===== src/rtl/serial_subtractor.sv =====
// Bit-serial unsigned subtractor: a - b, one full-subtractor step per clock, LSB first.
// Optional macro SERIAL_SUB_SAT_EN clamps the result to 0 when the final borrow is set.
module serial_subtractor #(
   parameter int unsigned WIDTH = 8
) (
   input  logic             clk,
   input  logic             rst_n,
   input  logic             start,
   input  logic [WIDTH-1:0] a,
   input  logic [WIDTH-1:0] b,
   output logic             busy,
   output logic             done,
   output logic [WIDTH-1:0] diff,
   output logic             borrow,
   output logic             zero
);

   localparam int unsigned IDX_W = (WIDTH > 1) ? $clog2(WIDTH) : 1;

   typedef enum logic [1:0] {
      ST_IDLE,
      ST_RUN,
      ST_DONE
   } state_t;

   state_t             state_q, state_d;
   logic [WIDTH-1:0]   a_sh_q, a_sh_d;
   logic [WIDTH-1:0]   b_sh_q, b_sh_d;
   logic [WIDTH-1:0]   res_q, res_d;
   logic [IDX_W-1:0]   idx_q, idx_d;
   logic               bin_q, bin_d;
   logic [WIDTH-1:0]   diff_q, diff_d;
   logic               borrow_q, borrow_d;
   logic               zero_q, zero_d;
   logic               busy_q, busy_d;
   logic               done_q, done_d;

   logic               a_bit, b_bit, d_bit, bout;
   logic [WIDTH-1:0]   res_next, diff_fin;

   // Next-state, datapath step and result capture
   always_comb begin
      state_d  = state_q;
      a_sh_d   = a_sh_q;
      b_sh_d   = b_sh_q;
      res_d    = res_q;
      idx_d    = idx_q;
      bin_d    = bin_q;
      diff_d   = diff_q;
      borrow_d = borrow_q;
      zero_d   = zero_q;

      a_bit    = a_sh_q[0];
      b_bit    = b_sh_q[0];
      d_bit    = a_bit ^ b_bit ^ bin_q;
      bout     = (~a_bit & b_bit) | (~(a_bit ^ b_bit) & bin_q);
      res_next = {d_bit, res_q[WIDTH-1:1]};
      diff_fin = res_next;
`ifdef SERIAL_SUB_SAT_EN
      if (bout) diff_fin = '0;
`endif

      unique case (state_q)
         ST_IDLE: begin
            if (start) begin
               state_d = ST_RUN;
               a_sh_d  = a;
               b_sh_d  = b;
               res_d   = '0;
               idx_d   = '0;
               bin_d   = 1'b0;
            end
         end
         ST_RUN: begin
            a_sh_d = a_sh_q >> 1;
            b_sh_d = b_sh_q >> 1;
            res_d  = res_next;
            bin_d  = bout;
            idx_d  = IDX_W'(idx_q + 1'b1);
            // Last bit: publish result on the same edge that enters DONE
            if (idx_q == IDX_W'(WIDTH - 1)) begin
               state_d  = ST_DONE;
               diff_d   = diff_fin;
               borrow_d = bout;
               zero_d   = (diff_fin == '0);
            end
         end
         ST_DONE: state_d = ST_IDLE;
         default: state_d = ST_IDLE;
      endcase

      busy_d = (state_d == ST_RUN);
      done_d = (state_d == ST_DONE);
   end

   always_ff @(posedge clk or negedge rst_n) begin
      if (!rst_n) begin
         state_q  <= ST_IDLE;
         a_sh_q   <= '0;
         b_sh_q   <= '0;
         res_q    <= '0;
         idx_q    <= '0;
         bin_q    <= 1'b0;
         diff_q   <= '0;
         borrow_q <= 1'b0;
         zero_q   <= 1'b0;
         busy_q   <= 1'b0;
         done_q   <= 1'b0;
      end else begin
         state_q  <= state_d;
         a_sh_q   <= a_sh_d;
         b_sh_q   <= b_sh_d;
         res_q    <= res_d;
         idx_q    <= idx_d;
         bin_q    <= bin_d;
         diff_q   <= diff_d;
         borrow_q <= borrow_d;
         zero_q   <= zero_d;
         busy_q   <= busy_d;
         done_q   <= done_d;
      end
   end

   assign busy   = busy_q;
   assign done   = done_q;
   assign diff   = diff_q;
   assign borrow = borrow_q;
   assign zero   = zero_q;

endmodule


===== config.mk =====
export PLATFORM = asap7
export DESIGN_NAME = serial_subtractor
export DESIGN_NICKNAME = d
export VERILOG_FILES = /design/src/rtl/serial_subtractor.sv
export SDC_FILE = /design/constraint.sdc
export NUM_CORES = 1
export LEC_CHECK = 0
export BUFFER_PORTS_ARGS = -buffer_cell BUFx4_ASAP7_75t_R
export CAP_MARGIN = 15
export CORE_AREA = 0.5 0.5 8.4 7
export CORNER = TC
export CTS_CLUSTER_DIAMETER = 25
export DETAILED_ROUTE_END_ITERATION = 10
export DIE_AREA = 0 0 8.9 7.5
export PLACE_DENSITY_LB_ADDON = 0.1
export SYNTH_ARGS = -nofsm -noshare
export SYNTH_HDL_FRONTEND = slang
export SYNTH_SLANG_ARGS = --single-unit

===== constraint.sdc =====
# times in ps, capacitances in fF
create_clock -name clk -period 310 [get_ports clk]
set_input_delay 31 -clock clk [delete_from_list [all_inputs] [get_ports clk]]
set_output_delay 31 -clock clk [all_outputs]
set_load 0.5 [all_outputs]

===== asap7_excerpts/config.mk =====
# Some lines of asap7/config.mk
# The design's config.mk overrides what is set with ?=.
export DONT_USE_CELLS          = *x1p*_ASAP7* *xp*_ASAP7*
export DONT_USE_CELLS          += SDF* ICG*
export IO_PLACER_H             ?= M4
export IO_PLACER_V             ?= M5
export PLACE_DENSITY ?= 0.60
export MIN_ROUTING_LAYER       ?= M2
export MIN_CLK_ROUTING_LAYER   ?= M4
export MAX_ROUTING_LAYER       ?= M7

===== asap7_excerpts/tech.lef =====
# Some lines of asap7/lef/asap7_tech_1x_201209.lef
LAYER M1
  TYPE ROUTING ;
  DIRECTION VERTICAL ;
  PITCH 0.036 ;
  WIDTH 0.018 ;
END M1
LAYER M2
  TYPE ROUTING ;
  DIRECTION HORIZONTAL ;
  WIDTH 0.018 ;
  PITCH 0.045 0.036 ;
END M2
LAYER M3
  TYPE ROUTING ;
  DIRECTION VERTICAL ;
  PITCH 0.036 ;
  WIDTH 0.018 ;
END M3
LAYER M4
  TYPE ROUTING ;
  DIRECTION HORIZONTAL ;
  PITCH 0.048 ;
  WIDTH 0.024 ;
END M4
LAYER M5
  TYPE ROUTING ;
  DIRECTION VERTICAL ;
  PITCH 0.048 ;
  WIDTH 0.024 ;
END M5
LAYER M6
  TYPE ROUTING ;
  DIRECTION HORIZONTAL ;
  PITCH 0.064 ;
  WIDTH 0.032 ;
END M6
LAYER M7
  TYPE ROUTING ;
  DIRECTION VERTICAL ;
  PITCH 0.064 ;
  WIDTH 0.032 ;
  TYPE ROUTING ;
  DIRECTION VERTICAL ;
END M7
# Some lines of asap7/lef/asap7sc7p5t_28_R_1x_220121a.lef
SITE asap7sc7p5t
  CLASS CORE ;
  SIZE 0.054 BY 0.270 ;
END asap7sc7p5t

===== asap7_excerpts/setRC.tcl =====
# Some lines of asap7/setRC.tcl
# kohm/um and fF/um, for estimates until the routed wires are extracted.
set_layer_rc -layer M2 -resistance 4.62311E-02 -capacitance 1.84542E-01
set_layer_rc -layer M3 -resistance 3.63251E-02 -capacitance 1.53955E-01
set_layer_rc -layer M4 -resistance 2.03083E-02 -capacitance 1.89434E-01
set_layer_rc -layer M5 -resistance 1.93005E-02 -capacitance 1.71593E-01
set_layer_rc -layer M6 -resistance 1.18619E-02 -capacitance 1.76146E-01
set_layer_rc -layer M7 -resistance 1.25311E-02 -capacitance 1.47030E-01
set_wire_rc -signal -resistance 3.23151E-02 -capacitance 1.73323E-01
set_wire_rc -clock -resistance 5.13971E-02 -capacitance 1.44549E-01

===== asap7_excerpts/cells.lib =====
/* An excerpt, not the whole library; the values are those that the flow read. It holds, for a
   selection of cell families, the type with the most total area after synthesis of the first run.
   It also covers part of the worst setup path after synthesis of the first run. Some of that path's
   arcs have their delay table, with only the index points near the path's slews and loads. Where
   several tables fit an arc's edges, the slowest sets its delay; tables that set no delay on this
   path are left out. Units and nominal conditions, the same in each file, are given once.
   Everything else is left out. */
/* asap7/lib/NLDM/asap7sc7p5t_AO_RVT_TT_nldm_211120.lib.gz */
library (asap7sc7p5t_AO_RVT_TT_nldm_211120) {
  delay_model : table_lookup;
  capacitive_load_unit (1,ff);
  leakage_power_unit : "1pW";
  time_unit : "1ps";
  voltage_unit : "1V";
  input_threshold_pct_fall : 50;
  input_threshold_pct_rise : 50;
  nom_temperature : 25;
  nom_voltage : 0.7;
  output_threshold_pct_fall : 50;
  output_threshold_pct_rise : 50;
  slew_lower_threshold_pct_fall : 10;
  slew_lower_threshold_pct_rise : 10;
  slew_upper_threshold_pct_fall : 90;
  slew_upper_threshold_pct_rise : 90;
  operating_conditions (PVT_0P7V_25C) {
    process : 1;
    temperature : 25;
    voltage : 0.7;
  }
  lu_table_template (delay_template_7x7_x1) {
    variable_1 : input_net_transition;
    variable_2 : total_output_net_capacitance;
  }
  cell (AO21x2_ASAP7_75t_R) {
    area : 0.10206;
    pin (Y) {
      direction : output;
      function : "(A1 * A2) + (B)";
      timing () {
        related_pin : "B";
        timing_sense : positive_unate;
        timing_type : combinational;
        when : "(!A1 * A2)";
        cell_rise (delay_template_7x7_x1) {
          index_1 ("5, 10, 20, 40");
          index_2 ("1.44, 2.88");
          values ( \
            "15.6328, 18.9114", \
            "17.4474, 20.7418", \
            "20.6927, 23.9607", \
            "25.7721, 29.0122" \
          );
        }
      }
    }
    pin (A1) {
      direction : input;
      capacitance : 0.556339;
    }
    pin (A2) {
      direction : input;
      capacitance : 0.5718;
    }
    pin (B) {
      direction : input;
      capacitance : 0.572446;
    }
  }
  cell (AOI21x1_ASAP7_75t_R) {
    area : 0.11664;
    leakage_power () {
      value : 126.959;
    }
    pin (Y) {
      direction : output;
      function : "(!A1 * !B) + (!A2 * !B)";
    }
    pin (A1) {
      direction : input;
      capacitance : 1.11252;
    }
    pin (A2) {
      direction : input;
      capacitance : 0.963289;
    }
    pin (B) {
      direction : input;
      capacitance : 1.13437;
    }
  }
}
/* asap7/lib/NLDM/asap7sc7p5t_INVBUF_RVT_TT_nldm_220122.lib.gz */
library (asap7sc7p5t_INVBUF_RVT_TT_nldm_211120) {
  lu_table_template (delay_template_7x7_x1) {
    variable_1 : input_net_transition;
    variable_2 : total_output_net_capacitance;
  }
  cell (INVx1_ASAP7_75t_R) {
    area : 0.04374;
    leakage_power () {
      value : 51.1588;
    }
    pin (Y) {
      direction : output;
      function : "!A";
      timing () {
        related_pin : "A";
        timing_sense : negative_unate;
        timing_type : combinational;
        cell_fall (delay_template_7x7_x1) {
          index_1 ("10, 20, 40");
          index_2 ("1.44, 2.88");
          values ( \
            "10.1596, 14.8368", \
            "13.3743, 18.4017", \
            "17.8226, 24.5832" \
          );
        }
      }
    }
    pin (A) {
      direction : input;
      capacitance : 0.619928;
    }
  }
}
/* asap7/lib/NLDM/asap7sc7p5t_SEQ_RVT_TT_nldm_220123.lib */
library (asap7sc7p5t_SEQ_RVT_TT_nldm_220123) {
  lu_table_template (delay_template_7x7) {
    variable_1 : input_net_transition;
    variable_2 : total_output_net_capacitance;
  }
  cell (DFFASRHQNx1_ASAP7_75t_R) {
    area : 0.37908;
    leakage_power () {
      value : 288.555;
    }
    pin (QN) {
      direction : output;
      function : "IQN";
      timing () {
        related_pin : "CLK";
        timing_sense : non_unate;
        timing_type : rising_edge;
        cell_rise (delay_template_7x7) {
          index_1 ("5, 10");
          index_2 ("1.44, 2.88");
          values ( \
            "56.4726, 65.0016", \
            "58.1956, 66.7304" \
          );
        }
      }
    }
    pin (CLK) {
      direction : input;
      capacitance : 0.462899;
    }
    pin (D) {
      direction : input;
      capacitance : 0.561679;
    }
    pin (RESETN) {
      direction : input;
      capacitance : 0.73979;
    }
    pin (SETN) {
      direction : input;
      capacitance : 1.07945;
    }
    ff (IQN,IQNN) {
      clear : "!SETN";
      clocked_on : "CLK";
      next_state : "!D";
      preset : "!RESETN";
    }
  }
}
/* asap7/lib/NLDM/asap7sc7p5t_SIMPLE_RVT_TT_nldm_211120.lib.gz */
library (asap7sc7p5t_SIMPLE_RVT_TT_nldm_211120) {
  lu_table_template (delay_template_7x7_x1) {
    variable_1 : input_net_transition;
    variable_2 : total_output_net_capacitance;
  }
  cell (AND3x1_ASAP7_75t_R) {
    area : 0.08748;
    pin (Y) {
      direction : output;
      function : "(A * B * C)";
      timing () {
        related_pin : "B";
        timing_sense : positive_unate;
        timing_type : combinational;
        cell_rise (delay_template_7x7_x1) {
          index_1 ("10, 20");
          index_2 ("0.72, 1.44, 2.88");
          values ( \
            "24.1001, 27.8392, 34.2918", \
            "26.3619, 30.0796, 36.5231" \
          );
        }
      }
    }
    pin (A) {
      direction : input;
      capacitance : 0.589755;
    }
    pin (B) {
      direction : input;
      capacitance : 0.553015;
    }
    pin (C) {
      direction : input;
      capacitance : 0.55229;
    }
  }
  cell (FAx1_ASAP7_75t_R) {
    area : 0.20412;
    pin (CON) {
      direction : output;
      function : "(!A * !B) + (!A * !CI) + (!B * !CI)";
    }
    pin (SN) {
      direction : output;
      function : "(A * B * !CI) + (A * !B * CI) + (!A * B * CI) + (!A * !B * !CI)";
      timing () {
        related_pin : "CON";
        timing_sense : negative_unate;
        timing_type : combinational_fall;
        when : "(A * B * !CI)";
        cell_fall (delay_template_7x7_x1) {
          index_1 ("40, 80");
          index_2 ("0.72, 1.44, 2.88");
          values ( \
            "18.2866, 23.1746, 31.0126", \
            "23.8213, 30.5483, 41.0534" \
          );
        }
      }
    }
    pin (A) {
      direction : input;
      capacitance : 1.82696;
    }
    pin (B) {
      direction : input;
      capacitance : 1.99671;
    }
    pin (CI) {
      direction : input;
      capacitance : 1.49446;
    }
  }
}

== Use of the excerpt's cells after synthesis of the first run ==
{| class="wikitable"
|+ Cells by type
! cell type !! count !! area (um^2)
|-
| DFFASRHQNx1 || 39 || 14.784
|-
| INVx1 || 31 || 1.356
|-
| AOI21x1 || 10 || 1.166
|-
| AO21x2 || 2 || 0.204
|-
| FAx1 || 1 || 0.204
|-
| AND3x1 || 1 || 0.087
|-
| other types (22) || 86 || 9.317
|-
| all cells || 170 || 27.119
|}

== Slew, load and delay along the worst setup path after synthesis of the first run ==
No wires, ideal clock.

* Path type: register -> register
* Clock arrival at the launching flip-flop: 0.0 ps

{| class="wikitable"
|+ Arc by arc
! cell type !! pins !! edge in and out !! input transition (ps) !! fanout !! load (fF) !! arc delay (ps) !! output arrival (ps)
|-
| DFFASRHQNx1 || CLK -> QN || rise -> rise || 0.0 || 2 || 1.72 || 56.4 || 56.4
|-
| INVx1 || A -> Y || rise -> fall || 28.8 || 1 || 2.00 || 17.6 || 74.0
|-
| FAx1 || B -> CON || fall -> rise || 19.9 || 2 || 2.11 || 36.4 || 110.3
|-
| FAx1 || CON -> SN || rise -> fall || 58.6 || 3 || 1.55 || 27.3 || 137.6
|-
| INVx1 || A -> Y || fall -> rise || 43.0 || 1 || 0.55 || 14.9 || 152.5
|-
| AND4x1 || C -> Y || rise -> rise || 16.5 || 1 || 0.55 || 30.4 || 182.9
|-
| AND3x1 || B -> Y || rise -> rise || 13.9 || 1 || 0.57 || 24.2 || 207.1
|-
| AO21x2 || B -> Y || rise -> rise || 11.6 || 1 || 0.56 || 15.9 || 223.0
|}

* Arrival time: 223.0 ps
* Data required time: 291.3 ps
* Path slack: 68.3 ps

==> summary.md, run 1 <==
| Metric | Value |
|---|---|
| Status | `finished with violations` |
| Failing checks | `negative hold slack` |
| 1st-iter DRT viols | `36` |
| Number of clock sinks | `39` |
| Sum of negative setup slack | `0 ps` |
| Via count | `1,769` |
| Arrival time worst endpoint | `261 ps` |
| Total detailed-routing wirelength | `448 um` |
| Worst-case clock skew | `4.74 ps` |
| Hpwl dp | `329 um` |
| Max clock buf depth | `2` |
| Area after detailed placement | `32.6 um2` |
| YS warnings | `1` |
| Max Fanout on Critical Path | `14` |
| Post-CTS Setup Repair Bufs | `0` |
| Number of unique standard cell types used by synthesis | `28` |
| Detail Route Antenna Nets | `0` |
| GRT Residual Overflow | `0` |
| Root buffer cell | `BUFx2_ASAP7_75t_R` |
| CP required | `279 ps` |
| Switching Share | `36.3%` |
| Count of nets after finishing | `263` |
| Number of iterations in the first detailed-routing pass | `3` |
| Internal power | `468 uW` |
| Buffers & Inverters on Critical Path | `2` |
| Area grow syn2layout | `24.0%` |
| Total power of the final layout | `735 uW` |
| Site row count | `23` |
| Final Cycle Share | `94.1%` |
| Post-synthesis sequential area ratio | `54.5%` |
| Die width | `8.90 um` |
| Top Ports | `31` |
| Category of the worst setup path capture point | `output port` |
| Final hold slack | `-1.08 ps` |
| Die area | `66.8 um2` |
| Worst min-delay path class | `input port to asynchronous set/reset pin` |
| Total leakage power | `0.0214 uW` |
| Maximum VDD drop | `8.10 mV` |
| Net switching power | `267 uW` |
| Fill cells | `259` |
| CTS tree | `done` |
| Number of failing hold endpoints at the final stage | `5` |
| Max-slew violations | `0` |
| Port Buffers | `30` |
| Quantity of hold-fixing buffers added after cts | `1` |
| Leading register cell type out of synthesis | `DFFASRHQNx1_ASAP7_75t_R` |
| Highest-delay cell along the critical path | `DFFASRHQNx1_ASAP7_75t_R` |
| Final instance area | `33.6 um2` |
| CTS H-tree lvls | `2` |
| Power density over the cells | `21,900 nW/um2` |
| Pin count of the biggest net entering global routing | `40` |
| Setup Crit Path Kind | `flip-flop to output port` |
| Combinational group share of total power | `46.1%` |
| Wire length of the first global-routing pass | `771 um` |
| Post-layout util | `69.1%` |
| Average cell area after synthesis | `0.160 um2` |
| Fraction of power consumed by sequential logic | `41.5%` |
| Fraction of registers with async set or reset after synthesis | `100%` |
| Final Wtd Congestion | `0.535` |
| ANT cells | `0` |
| Crit path time final | `292 ps` |
| Starting Density | `55.8%` |
| List of cells traversed by the critical path | `INVx1 > BUFx4` |
| Gate family responsible for the most delay along the worst path | `buffers and inverters` |
| CTS-repair resized insts | `0` |
| Proportion of layout cells with a drive suffix above 1 | `30.3%` |
| Final setup viols | `0` |
| CP max stage delay | `89 ps` |
| Post-detailed-route wirelength per cell | `1.54 um` |
| Post-route DRC violation count | `0` |
| Relative contribution of the clock network to total power | `12.4%` |
| Floorplan Core Area | `48.6 um2` |
| RSZ-0062 raised after global routing | `no` |
| Most frequent cells in the layout | `DFFASRHQNx1_ASAP7_75t_R, TIEHIx1_ASAP7_75t_R, INVx1_ASAP7_75t_R` |
| Startpoint class of the critical path | `flip-flop` |
| Actual transition at the worst max-transition pin | `112 ps` |
| Register clock-pin slew on the reported worst setup and hold paths | `36 ps` |
| Number of synthesized register bits | `39` |
| Syn Std Cell Area | `27.1 um2` |
| Number of buffers created by CTS | `5` |
| Gate count after technology mapping | `170` |
| Vias in the first global route | `1,723` |
| Die height | `7.50 um` |
| Post-detailed-route via-to-cell ratio | `6.10` |
| Maximum clock frequency | `3430 MHz` |
| Max-cap violation count | `0` |
| Clock latency of the later-clocked register in the worst-skew pair | `54 ps` |
| Tot GR Track Use | `9.15%` |
| Worst slew margin relative to its limit | `65.1%` |
-- power by group through the flow --
stage | clock [uW] | combinational [uW] | sequential, uW
after detailed placement | 0 | 340 | 310
after floorplan | 0 | 288 | 297
after global placement | 0 | 333 | 308
after CTS | 91.5 | 341 | 305
after global routing | 95.5 | 358 | 310
final | 91.1 | 339 | 305
-- worst register-to-register path, stage delays in order, from the launching register on --
cell	delay, ps
DFFASRHQNx1_ASAP7_75t_R	88
INVx1_ASAP7_75t_R	61
OR2x6_ASAP7_75t_R	52
INVx8_ASAP7_75t_R	16
AND3x1_ASAP7_75t_R	28
AO21x2_ASAP7_75t_R	16
-- state kept, by name, summed over array words and instances (netlist names) --
| name | count |
|---|---|
| a_sh_q | 8 |
| b_sh_q | 8 |
| diff | 8 |
| res_q | 7 |
| idx_q | 3 |
| bin_q | 1 |
| borrow | 1 |
| busy | 1 |
| done | 1 |
| zero | 1 |
-- synthesized netlist by cell type, types with 5 or more instances --
cell type                instances  area [um2]
BUFx2_ASAP7_75t_R                5       0.365
AOI21x1_ASAP7_75t_R             10        1.17
OA21x2_ASAP7_75t_R              10        1.02
OAI21x1_ASAP7_75t_R              5       0.583
OA211x2_ASAP7_75t_R             10        1.17
NAND2x1_ASAP7_75t_R              8       0.700
DFFASRHQNx1_ASAP7_75t_R         39        14.8
OR3x1_ASAP7_75t_R               10       0.875
INVx1_ASAP7_75t_R               31        1.36
OAI22x1_ASAP7_75t_R              7        1.02
-- routing by layer --
metal	vias up	wire [um]	part of all wire, %	global-route usage [%]
M1	679	-	-	-
M2	945	168	38	22.5
M3	119	213	48	16.4
M4	26	47	10	3.09
M5	0	18	4.0	3.61
M6	0	0	0	0
M7	-	0	0	0
-- final cells by class --
class                           instances  area [um2]  share of cell area, %
Clock inverter                          1      0.0729                  0.217
Timing Repair Buffer                   37        3.63                   10.8
Tap cell                               46        1.34                   3.99
Tie cell                               39        1.71                   5.07
Clock buffer                            7       0.744                   2.21
Sequential cell                        39        14.8                   44.0
Multi-Input combinational cell         88        9.77                   29.1
Inverter                               33        1.57                   4.68
-- worst paths after layout --
| kind | from | end | slack (ps) | depth (start not counted) |
|---|---|---|---|---|
| setup reg to reg | done$_DFF_PN0_ | zero$_DFFE_PN0P_ | 34 | 5 |
| max in group asynchronous | rst_n | a_sh_q[0]$_DFFE_PN0P_ | 274 | 2 |
| min in group clk | a[1] | a_sh_q[1]$_DFFE_PN0P_ | 15 | 4 |
| hold / removal | rst_n | diff[2]$_DFFE_PN0P_ | -1 | 2 |
| hold reg to reg | a_sh_q[2]$_DFFE_PN0P_ | a_sh_q[2]$_DFFE_PN0P_ | 54 | 1 |
| setup / recovery | done$_DFF_PN0_ | done | 18 | 2 |
-- cells by family (layout without fill, tap and decap cells) --
| family | after synthesis | after routing | share of synthesized area, % |
|---|---|---|---|
| adder cells (fa/ha/maj) | 1 | 1 | 0.753 |
| AND/OR/NAND/NOR | 29 | 29 | 9.89 |
| buffers and inverters | 42 | 78 | 9.30 |
| flip-flops | 39 | 39 | 54.5 |
| other | 1 | 39 | 0.161 |
| AO/OA/AOI/OAI | 58 | 58 | 25.4 |
-- through the flow --
step / setup slack [ps] / cells
global route: 6.67 / 290
detailed placement: 43.3 / 279
floorplan: 68.3 / 208
finish: 18.4 / 290
CTS: 18.7 / 288
global placement: 45.3 / 279
No activity file was read; power rests on OpenSTA's default activity.
==> run 2, diff against run 1 <==
--- a/config.mk
+++ b/config.mk
@@ -5,7 +5,7 @@
 export SDC_FILE = /design/constraint.sdc
 export NUM_CORES = 1
 export LEC_CHECK = 0
-export BUFFER_PORTS_ARGS = -buffer_cell BUFx4_ASAP7_75t_R
+export BUFFER_PORTS_ARGS = -buffer_cell BUFx2_ASAP7_75t_R
 export CAP_MARGIN = 15
 export CORE_AREA = 0.5 0.5 8.4 7
 export CORNER = TC
==> summary.md, run 2 (same netlist as run 1, synthesis figures left out) <==
| Metric | Value |
|---|---|
| Maximum clock frequency | `3620 MHz` |
| Routed wire length on M4 | `35 um` |
| Most frequent cells in the layout | `DFFASRHQNx1_ASAP7_75t_R, TIEHIx1_ASAP7_75t_R, BUFx2_ASAP7_75t_R` |
| Power density over the cells | `21,900 nW/um2` |
| Total leakage power | `0.0195 uW` |
| Pin count of the biggest net entering global routing | `40` |
| Crit path time final | `276 ps` |
| Clock latency of the later-clocked register in the worst-skew pair | `52 ps` |
| Worst min-delay path class | `input port to asynchronous set/reset pin` |
| Net switching power | `265 uW` |
| Critical path startpoint | `done$_DFF_PN0_` |
| Hpwl dp | `334 um` |
| Post-detailed-route via-to-cell ratio | `6.27` |
| DR WL M3 | `220 um` |
| Die area | `66.8 um2` |
| Max-slew violations | `0` |
| Buffers & Inverters on Critical Path | `2` |
| Switching Share | `37.2%` |
| Number of buffers created by CTS | `5` |
| Post-CTS Setup Repair Bufs | `0` |
| Worst slew margin relative to its limit | `46.0%` |
| Count of nets after finishing | `262` |
| Wire length the detailed router placed on M2 | `185 um` |
| Proportion of layout cells with a drive suffix above 1 | `30.0%` |
| Site row count | `23` |
| Startpoint class of the critical path | `flip-flop` |
| Setup Crit Path Kind | `flip-flop to output port` |
| Internal power | `447 uW` |
| Number of iterations in the first detailed-routing pass | `2` |
| GRT Residual Overflow | `0` |
| Relative contribution of the clock network to total power | `11.5%` |
| Detail Route Antenna Nets | `0` |
| Highest-delay cell along the critical path | `DFFASRHQNx1_ASAP7_75t_R` |
| Number of clock sinks | `39` |
| Area grow syn2layout | `20.1%` |
| Fraction of power consumed by sequential logic | `42.8%` |
| Actual transition at the worst max-transition pin | `173 ps` |
| Worst-case clock skew | `4.27 ps` |
| Category of the worst setup path capture point | `output port` |
| Final hold slack | `2.83 ps` |
| Wire length of the first global-routing pass | `791 um` |
| Arrival time worst endpoint | `245 ps` |
| CTS H-tree lvls | `2` |
| Die height | `7.50 um` |
| Total detailed-routing wirelength | `456 um` |
| Final setup viols | `0` |
| ANT cells | `0` |
| Max-cap violation count | `0` |
| CTS tree | `done` |
| Starting Density | `55.8%` |
| Floorplan Core Area | `48.6 um2` |
| Post-route DRC violation count | `0` |
| Final Wtd Congestion | `0.520` |
| Root buffer cell | `BUFx2_ASAP7_75t_R` |
| Max clock buf depth | `2` |
| Final Cycle Share | `89.2%` |
| Combinational group share of total power | `45.7%` |
| Number of failing hold endpoints at the final stage | `0` |
| Max Fanout on Critical Path | `14` |
| Register clock-pin slew on the reported worst setup and hold paths | `34 ps` |
| Status | `finished clean` |
| Sum of negative setup slack | `0 ps` |
| Top Ports | `31` |
| Vias in the first global route | `1,781` |
| Gate family responsible for the most delay along the worst path | `buffers and inverters` |
| Total power of the final layout | `712 uW` |
| RSZ-0062 raised after global routing | `no` |
| 1st-iter DRT viols | `38` |
| Via count | `1,811` |
| Post-detailed-route wirelength per cell | `1.58 um` |
| List of cells traversed by the critical path | `INVx1 > BUFx2` |
| CP max stage delay | `88 ps` |
| CP required | `279 ps` |
| Port Buffers | `30` |
| Maximum VDD drop | `7.52 mV` |
| Start of the worst register-to-register path | `done$_DFF_PN0_` |
| Tot GR Track Use | `9.23%` |
| Die width | `8.90 um` |
-- run 2: changes by cell type in the layout (fill, tap and decap cells not counted), sizes merged --
cell  previous run  this run
INV             34        33
-- run 2: layout make-up --
cell class                 count  area (um2)
sequential                    39        14.8
inverter                      33        1.57
clock buffer                   8       0.714
tie                           39        1.71
timing repair buffer          36        2.68
fill                         270        16.1
tap                           46        1.34
multi-input combinational     88        9.77
-- run 2: power by group through the flow --
stage	logic [uW]	registers, uW	clock network (uW)
after floorplan	288	297	0
after global placement	318	308	0
after detailed placement	325	310	0
after CTS	326	305	83.3
after global routing	343	309	87.8
final	326	305	82.0
-- run 2: what timing repair did --
| item | in CTS | in global routing |
|---|---|---|
| setup endpoints to repair | 0 | 0 |
| hold buffers | 2 | 0 |
| endpoints found under the hold margin | 2 | 0 |
| resized for setup | 0 | 0 |
-- run 2: worst reg2reg max path, stage delays in order (launching register included) --
cell and delay (ps):
DFFASRHQNx1_ASAP7_75t_R 87, INVx1_ASAP7_75t_R 59, OR2x6_ASAP7_75t_R 52, INVx8_ASAP7_75t_R 16, AND3x1_ASAP7_75t_R 28, AO21x2_ASAP7_75t_R 16
-- run 2: stage by stage --
step                      util (%)  std cells  cell area, um2  worst slack [ps]
after floorplan                  -        208            28.8              68.3
after CTS                     67.0        289            32.6              32.8
after detailed placement      65.2        279            31.7              44.1
after global placement        65.2        279            31.7              44.7
final                         67.0        289            32.6              33.5
after global routing          67.0        289            32.6              21.9
-- run 2: layer usage --
layer,track usage (%),vias to the layer above,part of all wire (%)
M1,-,677,-
M2,22.9,1007,41
M3,17.1,102,48
M4,2.96,25,7.7
M5,2.90,0,3.5
M6,0,0,0
M7,0,-,0
-- run 2: worst paths after layout --
check	slack, ps	depth (start not counted)	end
setup / recovery	34	2	done
hold / removal	3	1	diff[2]$_DFFE_PN0P_
setup reg to reg	37	5	zero$_DFFE_PN0P_
hold reg to reg	55	1	a_sh_q[2]$_DFFE_PN0P_
max in group asynchronous	267	1	b_sh_q[1]$_DFFE_PN0P_
min in group clk	11	4	a_sh_q[1]$_DFFE_PN0P_
==> run 3, diff against run 2 <==
--- a/config.mk
+++ b/config.mk
@@ -7,11 +7,13 @@
 export LEC_CHECK = 0
 export BUFFER_PORTS_ARGS = -buffer_cell BUFx2_ASAP7_75t_R
 export CAP_MARGIN = 15
-export CORE_AREA = 0.5 0.5 8.4 7
+export CELL_PAD_IN_SITES_DETAIL_PLACEMENT = 1
+export CELL_PAD_IN_SITES_GLOBAL_PLACEMENT = 1
+export CORE_AREA = 0.5 0.5 9.2 7.7
 export CORNER = TC
 export CTS_CLUSTER_DIAMETER = 25
 export DETAILED_ROUTE_END_ITERATION = 10
-export DIE_AREA = 0 0 8.9 7.5
+export DIE_AREA = 0 0 9.7 8.2
 export PLACE_DENSITY_LB_ADDON = 0.1
 export SYNTH_ARGS = -nofsm -noshare
 export SYNTH_HDL_FRONTEND = slang
==> summary.md, run 3 (same netlist as run 1, synthesis figures left out) <==
| Metric | Value |
|---|---|
| Status | `finished clean` |
| Proportion of layout cells with a drive suffix above 1 | `29.5%` |
| Max Fanout on Critical Path | `18` |
| Post-detailed-route wirelength per cell | `1.66 um` |
| Die area | `79.5 um2` |
| Worst min-delay path class | `input port to asynchronous set/reset pin` |
| CP max stage delay | `94 ps` |
| Buffers & Inverters on Critical Path | `2` |
| Max-slew violations | `0` |
| CP required | `345 ps` |
| Max clock buf depth | `2` |
| Top Ports | `31` |
| Count of nets after finishing | `262` |
| Worst-case clock skew | `5.17 ps` |
| Category of the worst setup path capture point | `flip-flop` |
| Cell count along the critical path | `5` |
| Crit path time final | `292 ps` |
| Max-cap violation count | `0` |
| Final Wtd Congestion | `0.529` |
| Startpoint class of the critical path | `flip-flop` |
| Detail Route Antenna Nets | `0` |
| Area grow syn2layout | `19.7%` |
| GRT Residual Overflow | `0` |
| Final setup viols | `0` |
| Maximum clock frequency | `3420 MHz` |
| Via count | `1,821` |
| Number of buffers created by CTS | `5` |
| Die width | `9.70 um` |
| Maximum VDD drop | `4.36 mV` |
| Vias in the first global route | `1,806` |
| ANT cells | `0` |
| Port Buffers | `30` |
| Hpwl dp | `360 um` |
| Gate family responsible for the most delay along the worst path | `flip-flops` |
| Die height | `8.20 um` |
| Most frequent cells in the layout | `DFFASRHQNx1_ASAP7_75t_R, TIEHIx1_ASAP7_75t_R, BUFx2_ASAP7_75t_R` |
| Tot GR Track Use | `8.05%` |
| Register clock-pin slew on the reported worst setup and hold paths | `30 ps` |
| Number of clock sinks | `39` |
| Worst slew margin relative to its limit | `42.8%` |
| CTS tree | `done` |
| Post-detailed-route via-to-cell ratio | `6.22` |
| Fill cells | `429` |
| Floorplan Core Area | `60.7 um2` |
| Post-placement cell count | `285` |
| CTS H-tree lvls | `2` |
| Power density over the cells | `21,400 nW/um2` |
| Post-route DRC violation count | `0` |
| Total detailed-routing wirelength | `487 um` |
| List of cells traversed by the critical path | `INVx1 > OR2x6 > INVx8 > AND3x1 > AO21x2` |
| Final std cells w/o fill | `293` |
| Number of failing hold endpoints at the final stage | `0` |
| Root buffer cell | `BUFx2_ASAP7_75t_R` |
| CTS-repair resized insts | `0` |
| Sum of negative setup slack | `0 ps` |
| RSZ-0062 raised after global routing | `no` |
| Site row count | `26` |
| Setup Crit Path Kind | `flip-flop to flip-flop` |
| Final Cycle Share | `94.3%` |
| Actual transition at the worst max-transition pin | `183 ps` |
| Wire length of the first global-routing pass | `831 um` |
| Total leakage power | `0.0191 uW` |
| Highest-delay cell along the critical path | `DFFASRHQNx1_ASAP7_75t_R` |
| 1st-iter DRT viols | `58` |
| Pin count of the biggest net entering global routing | `40` |
| Starting Density | `44.7%` |
| Clock latency of the later-clocked register in the worst-skew pair | `51 ps` |
| Number of iterations in the first detailed-routing pass | `2` |
| Arrival time worst endpoint | `327 ps` |
| Number of cell instances on the worst register-to-register path | `5` |
[run 3: worst paths after layout]
| kind | start | end | slack (ps) |
|---|---|---|---|
| setup / recovery | done$_DFF_PN0_ | zero$_DFFE_PN0P_ | 18 |
| hold / removal | rst_n | diff[2]$_DFFE_PN0P_ | 5 |
| setup reg to reg | done$_DFF_PN0_ | zero$_DFFE_PN0P_ | 18 |
| hold reg to reg | a_sh_q[2]$_DFFE_PN0P_ | a_sh_q[2]$_DFFE_PN0P_ | 55 |
| max in group asynchronous | rst_n | res_q[2]$_DFFE_PN0P_ | 263 |
| min in group clk | a[1] | a_sh_q[1]$_DFFE_PN0P_ | 11 |
[run 3: cell type report]
type                       count  area (um2)  share of cell area [%]
sequential                    39        14.8                    45.5
multi-input combinational     88        9.77                    30.1
timing repair buffer          36        2.68                    8.26
tie                           39        1.71                    5.25
inverter                      33        1.57                    4.85
tap                           52        1.52                    4.67
clock buffer                   6       0.437                    1.35
[run 3: what timing repair did]
item	CTS	global route
setup buffers	0	0
hold buffers	2	0
hold endpoints to repair	2	0
[run 3: power by group]
part           leakage [uW]  switching [uW]  internal (uW)
sequential          0.00669            62.3            244
combinational        0.0120             158            167
clock              0.000409            43.8           19.8
[run 3: stage by stage]
step / hold WS (ps) / cell area [um2] / setup slack, ps / utilization, % / total power [uW]
2_1_floorplan: 9.84 / 28.8 / 68.3 / - / 585
3_3_place_gp: 56.3 / 31.9 / 33.1 / 52.6 / 630
3_5_place_dp: 56.2 / 31.9 / 23.5 / 52.6 / 639
4_1_cts: 9.74 / 32.5 / 20.1 / 53.5 / 699
5_1_grt: 8.79 / 32.5 / 4.48 / 53.5 / 723
6_report: 4.96 / 32.5 / 17.7 / 53.5 / 695
[run 3: metal layers]
layer	vias up	wire [um]	global-route usage, %
M1	675	-	-
M6	0	0	0
M3	73	238	15.2
M2	1051	208	19.9
M5	0	14	2.00
M7	-	0	0
M4	22	27	2.34
